$ cat src/rtl/makestuff_buffer_fifo_pkt_if.sv
`default_nettype none
// ============================================================================
// Module   : makestuff_buffer_fifo_pkt_if
// Brief    : Producer/consumer handshake bundle for the packet buffer FIFO.
// Revision : 1.0
// ============================================================================
interface makestuff_buffer_fifo_pkt_if #(
  parameter int WIDTH = 32,
  parameter int DEPTH = 4
);
  logic [DEPTH:0]   depth_out;
  logic [WIDTH-1:0] iData_in;
  logic             iValid_in;
  logic             iLast_in;
  logic             iAbort_in;
  logic             iReady_out;
  logic             iReadyChunk_out;
  logic [WIDTH-1:0] oData_out;
  logic             oLast_out;
  logic             oValid_out;
  logic             oValidChunk_out;
  logic             oReady_in;

  modport slave (
    output depth_out,
    input  iData_in, iValid_in, iLast_in, iAbort_in,
    output iReady_out, iReadyChunk_out,
    output oData_out, oLast_out, oValid_out, oValidChunk_out,
    input  oReady_in
  );

  modport master (
    input  depth_out,
    output iData_in, iValid_in, iLast_in, iAbort_in,
    input  iReady_out, iReadyChunk_out,
    input  oData_out, oLast_out, oValid_out, oValidChunk_out,
    output oReady_in
  );
endinterface
`default_nettype wire

$ cat src/rtl/makestuff_buffer_fifo_pkt.sv
`default_nettype none
// ============================================================================
// Module   : makestuff_buffer_fifo_pkt
// Brief    : Single-clock FWFT FIFO with occupancy count and optional
//            commit/abort packet mode.
// Revision : 1.0
// ============================================================================
module makestuff_buffer_fifo_pkt #(
  parameter int WIDTH        = 32,
  parameter int DEPTH        = 4,
  parameter int FI_CHUNKSIZE = 2**DEPTH/4,
  parameter int FO_CHUNKSIZE = 2**DEPTH/4,
  parameter int PACKET_MODE  = 0
)(
  input  wire logic                  clk_in,
  input  wire logic                  reset_in,
  makestuff_buffer_fifo_pkt_if.slave bus
);
  localparam int             c_CAPACITY = 2**DEPTH;
  localparam logic [DEPTH:0] c_CAP      = (DEPTH+1)'(c_CAPACITY);
  localparam logic [DEPTH:0] c_ONE      = (DEPTH+1)'(1);

  logic [WIDTH:0]   r_mem [0:c_CAPACITY-1];
  logic [DEPTH:0]   r_wrPtr, r_cmPtr, r_cmVis, r_rdPtr;
  logic [DEPTH:0]   w_wrPtrNext, w_cmPtrNext, w_rdPtrNext;
  logic [DEPTH:0]   w_depth, w_depthNext, w_committed;
  logic [WIDTH-1:0] r_oData;
  logic             r_oLast, r_oValid, w_oValidNext;
  logic             r_iReady, r_iReadyChunk, r_oValidChunk;
  logic             w_abort, w_wrEn, w_load, w_lastBit;

  assign w_abort   = (PACKET_MODE != 0) && bus.iAbort_in;
  assign w_wrEn    = bus.iValid_in && r_iReady && !w_abort;
  assign w_lastBit = (PACKET_MODE != 0) && bus.iLast_in;

  // The read side only sees the commit pointer one cycle late, which gives
  // the two-edge commit-to-valid latency and keeps RAM reads off fresh writes.
  assign w_load       = (r_cmVis != r_rdPtr) && (!r_oValid || bus.oReady_in);
  assign w_rdPtrNext  = r_rdPtr + {{DEPTH{1'b0}}, w_load};
  assign w_oValidNext = w_load || (r_oValid && !bus.oReady_in);

  assign w_depth     = (r_wrPtr - r_rdPtr) + {{DEPTH{1'b0}}, r_oValid};
  assign w_depthNext = (w_wrPtrNext - w_rdPtrNext) + {{DEPTH{1'b0}}, w_oValidNext};
  assign w_committed = (r_cmPtr - r_rdPtr) + {{DEPTH{1'b0}}, r_oValid};

  generate
    if (PACKET_MODE != 0) begin : g_packet
      always_comb begin
        w_wrPtrNext = r_wrPtr;
        w_cmPtrNext = r_cmPtr;
        if (w_abort) begin
          w_wrPtrNext = r_cmPtr;
        end else if (w_wrEn) begin
          w_wrPtrNext = r_wrPtr + c_ONE;
          if (bus.iLast_in) begin
            w_cmPtrNext = r_wrPtr + c_ONE;
          end
        end
      end
    end else begin : g_stream
      assign w_wrPtrNext = r_wrPtr + {{DEPTH{1'b0}}, w_wrEn};
      assign w_cmPtrNext = w_wrPtrNext;
    end
  endgenerate

  always_ff @(posedge clk_in) begin
    if (w_wrEn) begin
      r_mem[r_wrPtr[DEPTH-1:0]] <= {w_lastBit, bus.iData_in};
    end
  end

  always_ff @(posedge clk_in or posedge reset_in) begin
    if (reset_in) begin
      r_wrPtr       <= '0;
      r_cmPtr       <= '0;
      r_cmVis       <= '0;
      r_rdPtr       <= '0;
      r_oValid      <= 1'b0;
      r_oData       <= '0;
      r_oLast       <= 1'b0;
      r_iReady      <= 1'b0;
      r_iReadyChunk <= 1'b0;
      r_oValidChunk <= 1'b0;
    end else begin
      r_wrPtr       <= w_wrPtrNext;
      r_cmPtr       <= w_cmPtrNext;
      r_cmVis       <= r_cmPtr;
      r_rdPtr       <= w_rdPtrNext;
      r_oValid      <= w_oValidNext;
      if (w_load) begin
        {r_oLast, r_oData} <= r_mem[r_rdPtr[DEPTH-1:0]];
      end
      r_iReady      <= (w_depthNext < c_CAP);
      r_iReadyChunk <= (c_CAPACITY - int'(w_depth)) >= FI_CHUNKSIZE;
      r_oValidChunk <= int'(w_committed) >= FO_CHUNKSIZE;
    end
  end

  assign bus.depth_out       = w_depth;
  assign bus.iReady_out      = r_iReady;
  assign bus.iReadyChunk_out = r_iReadyChunk;
  assign bus.oData_out       = r_oData;
  assign bus.oLast_out       = (PACKET_MODE != 0) ? r_oLast : 1'b0;
  assign bus.oValid_out      = r_oValid;
  assign bus.oValidChunk_out = r_oValidChunk;

endmodule
`default_nettype wire

$ cat src/flat_wrapper.sv
// flat-port wrapper written by rule: the top's interface ports become plain ports
module makestuff_buffer_fifo_pkt_flat 
#(
  parameter int WIDTH        = 32,
  parameter int DEPTH        = 4,
  parameter int FI_CHUNKSIZE = 2**DEPTH/4,
  parameter int FO_CHUNKSIZE = 2**DEPTH/4,
  parameter int PACKET_MODE  = 0
)
  (clk_in, reset_in, bus_depth_out, bus_iData_in, bus_iValid_in, bus_iLast_in, bus_iAbort_in, bus_iReady_out, bus_iReadyChunk_out, bus_oData_out, bus_oLast_out, bus_oValid_out, bus_oValidChunk_out, bus_oReady_in);
  makestuff_buffer_fifo_pkt_if #(.WIDTH(WIDTH), .DEPTH(DEPTH)) bus_i ();
  input  wire logic clk_in;
  input  wire logic reset_in;
  output wire logic [$bits(bus_i.depth_out)-1:0] bus_depth_out;
  input wire logic [$bits(bus_i.iData_in)-1:0] bus_iData_in;
  input wire logic [$bits(bus_i.iValid_in)-1:0] bus_iValid_in;
  input wire logic [$bits(bus_i.iLast_in)-1:0] bus_iLast_in;
  input wire logic [$bits(bus_i.iAbort_in)-1:0] bus_iAbort_in;
  output wire logic [$bits(bus_i.iReady_out)-1:0] bus_iReady_out;
  output wire logic [$bits(bus_i.iReadyChunk_out)-1:0] bus_iReadyChunk_out;
  output wire logic [$bits(bus_i.oData_out)-1:0] bus_oData_out;
  output wire logic [$bits(bus_i.oLast_out)-1:0] bus_oLast_out;
  output wire logic [$bits(bus_i.oValid_out)-1:0] bus_oValid_out;
  output wire logic [$bits(bus_i.oValidChunk_out)-1:0] bus_oValidChunk_out;
  input wire logic [$bits(bus_i.oReady_in)-1:0] bus_oReady_in;
  assign bus_depth_out = bus_i.depth_out;
  assign bus_i.iData_in = bus_iData_in;
  assign bus_i.iValid_in = bus_iValid_in;
  assign bus_i.iLast_in = bus_iLast_in;
  assign bus_i.iAbort_in = bus_iAbort_in;
  assign bus_iReady_out = bus_i.iReady_out;
  assign bus_iReadyChunk_out = bus_i.iReadyChunk_out;
  assign bus_oData_out = bus_i.oData_out;
  assign bus_oLast_out = bus_i.oLast_out;
  assign bus_oValid_out = bus_i.oValid_out;
  assign bus_oValidChunk_out = bus_i.oValidChunk_out;
  assign bus_i.oReady_in = bus_oReady_in;
  makestuff_buffer_fifo_pkt #(.WIDTH(WIDTH), .DEPTH(DEPTH), .FI_CHUNKSIZE(FI_CHUNKSIZE), .FO_CHUNKSIZE(FO_CHUNKSIZE), .PACKET_MODE(PACKET_MODE)) u_core (.clk_in(clk_in), .reset_in(reset_in), .bus(bus_i));
endmodule
$ cat config.mk
export PLATFORM = asap7
export DESIGN_NAME = makestuff_buffer_fifo_pkt_flat
export DESIGN_NICKNAME = d
export VERILOG_FILES = /design/src/rtl/makestuff_buffer_fifo_pkt_if.sv /design/src/rtl/makestuff_buffer_fifo_pkt.sv /design/src/flat_wrapper.sv
export SDC_FILE = /design/constraint.sdc
export NUM_CORES = 1
export LEC_CHECK = 0
export ABC_AREA = 1
export BUFFER_PORTS_ARGS = -buffer_cell BUFx2_ASAP7_75t_R
export CELL_PAD_IN_SITES_DETAIL_PLACEMENT = 1
export CELL_PAD_IN_SITES_GLOBAL_PLACEMENT = 2
export CORE_MARGIN = 3
export CORE_UTILIZATION = 45
export CORNER = TC
export CTS_CLUSTER_DIAMETER = 25
export DETAILED_ROUTE_END_ITERATION = 8
export HOLD_SLACK_MARGIN = 15.0
export PLACE_DENSITY = 0.88
export SLEW_MARGIN = 10
export SYNTH_ARGS = -nofsm -noshare
export SYNTH_HDL_FRONTEND = slang
export SYNTH_SLANG_ARGS = --single-unit
$ cat constraint.sdc
# times in ps, capacitances in fF
create_clock -name clk_in -period 767 [get_ports clk_in]
set_input_delay 115.05 -clock clk_in [delete_from_list [all_inputs] [get_ports clk_in]]
set_output_delay 115.05 -clock clk_in [all_outputs]
set_load 2 [all_outputs]
==> qor.yml, run 1 <==
run_status:
  outcome: "finished, violations left"
  violations: "max-slew violations"
routing:
  drc_errors: 0
  viasPerCell: 8.143
  vias: 24500
  wl_per_cell_um: 2.843
  final_antenna_net_count: 0
  wl_um: 8555
  dr.pass1.iters: 4
  drt_iter0_drc: 565
cts:
  clock_path_buffers: 3
  cts_buffers: 31
  cts_tree: "built"
  clock_latency_ps: 105
  h-tree-depth: 1
  postCtsSetupRepairBufs: 0
  cts_num_sinks: 563
  cts_resized: 0
  cts-root-buf: "BUFx8"
  clkTransAtPathRegs_ps: 18
  cts_hold_buf: 0
die:
  initial_core_util_pct: 45.76
  rows: 104
  die_x_um: 34.51
  die_h_um: 34.51
  pin_count: 80
  core_area_um2: 799.1
  die_area_mm2: 0.001191
cells_and_area:
  mostFrequentLayoutCell: "AO21x1"
  final_nets: 2765
  area_growth_pct: 3.991
  drive_gt1_share_pct: 17.39
  fillCellCount: 4999
  layout_common_cells: "AO21x1, DFFHQNx1, NOR2x1, OA21x2, NAND2x1"
  n_antenna_cell: 0
  fin_util_pct: 47.59
hold_path:
  hold_path_end: "u_core.r_mem[4][19]"
  holdPathStages: 2
  worstHoldPathType: "primary input to flip-flop"
  min_from: "bus_iData_in[19]"
synthesis:
  syn_avg_cell_area_um2: 0.1309
  yosys_register_bits: 563
  yosysSeqAreaShare_pct: 46.11
  yosysWarnings: 1
  syn_area_um2: 365.7
  yosys-top-cells-area: "DFFHQNx1, AO21x1, OA21x2"
  synth_top_area_share_pct: 40.83
  ys_types: 31
  synthCells: 2794
  synth_area_leader_cell: "DFFHQNx1"
global_routing:
  grt_overflow: 0
  grt_pass1_wl_um: 12940
  grt_max_degree: 189
  grt_util_all_layers_pct: 8.304
  grt_pass1_vias: 23410
timing:
  fin_hold_ws_ps: 55.22
  finalHoldViolCount: 0
  rsz0062_at_grt: "false"
  tightest_slew_ps: 358.5
  finalMaxSlewViolations: 137
  max_freq_ghz: 1.593
  fin_crit_ps: 627.6
  fin_crit_sh_pct: 81.83
  maxSlewHeadroom_pct: -12.05
  skew_ps: 12.58
  finalSetupViolations: 0
  tns_ps: 0
pwr:
  power.total_mw: 4.746
  peakVddDrop_uv: 4967
  p_leak_nw: 304.3
  power_density_mw_per_mm2: 12480
setup_path:
  timing.rr.end: "u_core.bus.oData_out[6]"
  crit_fanout: 146
  worstPathArrival_ps: 704
  r2r_cells: 9
  worstSetupStartpointType: "flip-flop"
  reg2reg_slack_ps: 139
  worstSetupPathType: "flip-flop to flip-flop"
  rr_startpoint: "u_core.r_rdPtr[1]"
  cp.required_ps: 844
  endpoint_kind: "flip-flop"
run:
  maxCapViolCount: 0
place:
  gp_congestion: 0.5482
  place_hpwl_um: 4573
  port-buffer-count: 76
==> power breakdown <==
group	internal (mW)	switching (mW)	leakage, nW
Combinational	1.16	0.983	159
Clock	0.376	0.303	21.5
Sequential	1.62	0.296	124
Total	3.16	1.58	304
==> final cells by class <==
type                            instances  area, µm²  share of cell area, %
Sequential cell                       563      168.6                  44.34
Tap cell                              261      7.611                  2.001
Timing Repair Buffer                  111      9.944                  2.615
Tie cell                               52      2.274                 0.5981
Multi-Input combinational cell       1900      174.8                  45.96
Inverter                               65      3.018                 0.7936
Clock inverter                          3     0.2333                0.06134
Clock buffer                           54      13.78                  3.623
==> per-stage QoR <==
| step | cell area (µm²) | std cells | worst slack [ps] |
|---|---|---|---|
| floorplan | 367.9 | 2844 | 265.5 |
| global placement | 366.3 | 2952 | 185.0 |
| detailed placement | 366.3 | 2952 | 201.1 |
| CTS | 380.3 | 3009 | 179.1 |
| global route | 380.3 | 3009 | 132.1 |
| finish | 380.3 | 3009 | 139.4 |
==> registers in the layout (all words and copies together) (netlist names) <==
name / cells
u_core.r_mem: 512
u_core.bus.oData_out: 32
u_core.r_cmVis: 5
u_core.r_rdPtr: 5
u_core.r_wrPtr: 5
u_core.bus.iReadyChunk_out: 1
u_core.bus.iReady_out: 1
u_core.bus.oValidChunk_out: 1
u_core.bus.oValid_out: 1
==> layer usage <==
layer	GRT usage, %	wire length (µm)	part of all wire (%)	up-vias
M5	1.093	146	1.7	0
M7	0	0	0	-
M1	-	-	-	9203
M6	0	0	0	0
M2	19.45	3472	41	14210
M3	17.91	4300	50	986
M4	1.393	635	7.4	102
==> cells in the mapped netlist <==
| cell | n |
|---|---|
| DFFASRHQNx1 | 51 |
| XOR2x1 | 1 |
| OR2x2 | 1 |
| NOR2x2 | 3 |
| NOR3x2 | 1 |
| XOR2x2 | 15 |
| AOI21x1 | 9 |
| TIELOx1 | 1 |
| AND3x1 | 12 |
| OA21x2 | 268 |
| AOI22x1 | 6 |
| TIEHIx1 | 1 |
| AND2x2 | 9 |
| AO21x1 | 973 |
| OAI21x1 | 37 |
| INVx1 | 62 |
| FAx1 | 3 |
| OR3x1 | 10 |
| XNOR2x1 | 2 |
| DFFHQNx1 | 512 |
| NAND2x1 | 268 |
| INVx2 | 3 |
| NOR2x1 | 269 |
| NAND2x2 | 1 |
| OA211x2 | 1 |
| XNOR2x2 | 3 |
| NOR3x1 | 1 |
| AOI211x1 | 1 |
| NAND3x1 | 6 |
| BUFx2 | 261 |
| BUFx3 | 3 |
==> cell families (layout without fill, tap and decap cells) <==
kind of cell | after synthesis | in the layout | synth area share (%)
DFF | 563 | 563 | 46.11
adders and majority gates | 3 | 3 | 0.1675
buffers and inverters | 329 | 233 | 6.064
xor gates and xnor gates | 21 | 21 | 0.9329
AOI/OAI and AO/OA | 1295 | 1295 | 32.54
and+or+nand+nor | 581 | 581 | 14.16
other | 2 | 52 | 0.02392
==> critical path, stage by stage, from the launching register on <==
cell         delay [ps]
DFFASRHQNx1          79
BUFx10               49
INVx4               109
BUFx3                97
AO21x1               44
AO21x1               22
AND2x2               20
OA21x2               23
OA21x2               26
AOI22x1              15
==> how the worst max path moves through the flow <==
stage                            startpoint                      end  slack (ps)  depth (start not counted)
after CTS                 u_core.r_rdPtr[1]  u_core.bus.oData_out[6]         179                          9
after global routing      u_core.r_rdPtr[1]  u_core.bus.oData_out[6]         132                          9
after detailed placement  u_core.r_rdPtr[1]  u_core.bus.oData_out[6]         201                          9
after global placement    u_core.r_rdPtr[1]  u_core.bus.oData_out[2]         185                          9
final                     u_core.r_rdPtr[1]  u_core.bus.oData_out[6]         139                          9
after floorplan           u_core.r_rdPtr[0]         bus_depth_out[4]         265                         11
Power figures use the tool's default switching activity.
==> run 2, diff against run 1 <==
--- a/config.mk
+++ b/config.mk
@@ -10,12 +10,12 @@
 export CELL_PAD_IN_SITES_DETAIL_PLACEMENT = 1
 export CELL_PAD_IN_SITES_GLOBAL_PLACEMENT = 2
 export CORE_MARGIN = 3
-export CORE_UTILIZATION = 45
+export CORE_UTILIZATION = 42
 export CORNER = TC
 export CTS_CLUSTER_DIAMETER = 25
 export DETAILED_ROUTE_END_ITERATION = 8
 export HOLD_SLACK_MARGIN = 15.0
-export PLACE_DENSITY = 0.88
+export PLACE_DENSITY = 0.83
 export SLEW_MARGIN = 10
 export SYNTH_ARGS = -nofsm -noshare
 export SYNTH_HDL_FRONTEND = slang
==> constraint.sdc (replaced) <==
# times in ps, capacitances in fF
create_clock -name clk_in -period 600 [get_ports clk_in]
set_input_delay 90 -clock clk_in [delete_from_list [all_inputs] [get_ports clk_in]]
set_output_delay 90 -clock clk_in [all_outputs]
set_load 2 [all_outputs]
==> run 2 against run 1 <==
Against the previous run:
- the run now ends clean
- global-route usage shrank 0.35 points
- combinational power grew 27%
- flip-flop and latch count is the same
- critical path type is now flip-flop to primary output
- critical endpoint is now bus_depth_out[4]
==> qor.yml, run 2 (synthesis gave the netlist of run 1 again) <==
run_status:
  outcome: "complete, no violations"  # was finished, violations left
place:
  port-buffer-count: 76  # unchanged
  gp_congestion: 0.5367  # was 0.5482
  dp.cells: 2977  # was 2952
  place_hpwl_um: 4793  # was 4573 µm
cts:
  cts_tree: "built"  # unchanged
  clock_latency_ps: 105  # about the same
  cts_num_sinks: 563  # unchanged
  clkTransAtPathRegs_ps: 18  # about the same
  cts-root-buf: "BUFx8"  # unchanged
  cts_resized: 0  # unchanged
  cts_hold_buf: 0  # unchanged
  h-tree-depth: 1  # unchanged
  cts_buffers: 31  # unchanged
  clock_path_buffers: 3  # unchanged
  postCtsSetupRepairBufs: 0  # unchanged
run:
  maxCapViolCount: 0  # unchanged
cells_and_area:
  final_nets: 2780  # was 2765
  fin_cells: 3034  # was 3009
  n_antenna_cell: 0  # unchanged
  drive_gt1_share_pct: 17.84  # was 17.39%
  layout_common_cells: "AO21x1, DFFHQNx1, NOR2x1, OA21x2, NAND2x1"  # unchanged
  area_growth_pct: 4.425  # was 3.991%
  fillCellCount: 5148  # was 4999
  mostFrequentLayoutCell: "AO21x1"  # unchanged
  largest_reg_flops: 512  # unchanged
timing:
  max_freq_ghz: 1.826
  maxSlewHeadroom_pct: 19.34  # was -12.05%
  finalMaxSlewViolations: 0  # was 137
  fin_crit_sh_pct: 91.29
  tns_ps: 0  # unchanged
  tightest_slew_ps: 258.1  # was 358.5 ps
  finalHoldViolCount: 0  # unchanged
  finalSetupViolations: 0  # unchanged
  rsz0062_at_grt: "false"  # unchanged
  skew_ps: 12.11  # was 12.58 ps
  fin_crit_ps: 547.7
routing:
  vias: 24180  # was 24500
  route.m4.wl_um: 567  # was 635 µm
  dr.pass1.iters: 4  # unchanged
  m2Wirelength_um: 3576  # was 3472 µm
  wl_um: 8652  # was 8555 µm
  final_antenna_net_count: 0  # unchanged
  drc_errors: 0  # unchanged
  wl_per_cell_um: 2.852  # was 2.843 µm
  viasPerCell: 7.970  # was 8.143
  drt_iter0_drc: 392  # was 565
  route.m3.wl_um: 4364  # was 4300 µm
setup_path:
  endpoint_kind: "primary output"  # was flip-flop
  crit_fanout: 7  # was 146
  worstSetupPathType: "flip-flop to primary output"  # was flip-flop to flip-flop
  worstSetupStartpointType: "flip-flop"  # unchanged
  worstPathArrival_ps: 458  # was 704 ps
  cp.required_ps: 510  # was 844 ps
global_routing:
  grt_pass1_wl_um: 13130  # was 12940 µm
  grt_util_all_layers_pct: 7.952  # was 8.304%
  grt_max_degree: 141  # was 189
  grt_overflow: 0  # unchanged
  grt_pass1_vias: 23360  # was 23410
die:
  initial_core_util_pct: 42.61  # was 45.76%
  core_area_um2: 858.2  # was 799.1 µm²
  die_h_um: 35.51  # was 34.51 µm
  pin_count: 80  # unchanged
  die_area_mm2: 0.001261  # was 0.001191 mm²
  rows: 108  # was 104
  die_x_um: 35.51  # was 34.51 µm
pwr:
  peakVddDrop_uv: 4656  # was 4967 µV
  p_leak_nw: 305.9  # was 304.3 nW
  power_density_mw_per_mm2: 15870  # was 12480 mW/mm²
hold_path:
  worstHoldPathType: "primary input to flip-flop"  # unchanged
==> run 2: changes by cell type in the layout (fill, tap and decap cells not counted), moves of 2 or more <==
cell,before,now
BUFx6f,17,14
BUFx3,15,34
INVx5,0,5
INVx3,2,4
BUFx2,83,77
BUFx10,10,8
==> run 2: metal layers <==
layer | vias to the layer above | track usage (%) | share of wire, %
M4 | 107 | 1.184 | 6.6
M6 | 0 | 0 | 0
M1 | 9234 | - | -
M7 | - | 0 | 0
M5 | 0 | 0.9508 | 1.7
M3 | 916 | 17.14 | 50
M2 | 13930 | 18.86 | 41
==> run 2: report_power, final <==
part,total [mW],internal (mW),switching [mW]
Sequential,2.45,2.07,0.380
Clock,0.873,0.470,0.403
Combinational,2.74,1.48,1.26
==> run 2: path summary, 6_finish.rpt <==
| kind | startpoint | endpoint | slack (ps) | cells past startpoint |
|---|---|---|---|---|
| setup reg to reg | u_core.r_rdPtr[0] | u_core.bus.oData_out[3] | 85 | 8 |
| setup / recovery | u_core.r_rdPtr[1] | bus_depth_out[4] | 52 | 8 |
| hold reg to reg | u_core.bus.oData_out[13] | u_core.bus.oData_out[13] | 56 | 1 |
| hold / removal | bus_iData_in[29] | u_core.r_mem[4][29] | 30 | 2 |
| min in group asynchronous | reset_in | u_core.bus.oValidChunk_out | 33 | 3 |
| max in group asynchronous | reset_in | u_core.bus.oData_out[24] | 502 | 3 |
==> run 2: cell type report <==
cell class	instances	area [µm²]	area share [%]
Sequential cell	563	168.6	44.16
Clock inverter	11	1.268	0.3322
Inverter	65	3.018	0.7903
Clock buffer	46	13.02	3.409
Tie cell	52	2.274	0.5956
Tap cell	271	7.902	2.069
Multi-Input combinational cell	1900	174.8	45.77
Timing Repair Buffer	126	10.96	2.871
==> run 2: metrics by stage <==
step	setup slack, ps	total power, mW	hold slack [ps]	instance area [µm²]	util, %
final	52.28	6.061	30.08	381.9	44.50
after global routing	32.47	6.281	20.96	381.9	44.50
after CTS	38.05	6.093	20.77	381.9	44.50
after detailed placement	138.0	5.237	57.17	367.6	42.83
after global placement	140.5	5.185	56.72	367.6	42.83
after floorplan	123.5	4.889	54.76	367.9	-
==> run 2: critical path, stage by stage (launching register included) <==
cell and delay [ps]:
DFFASRHQNx1 104, XNOR2x2 53, FAx1 35, FAx1 25
INVx1 20, FAx1 21, XOR2x2 39, XOR2x2 30
BUFx2 24
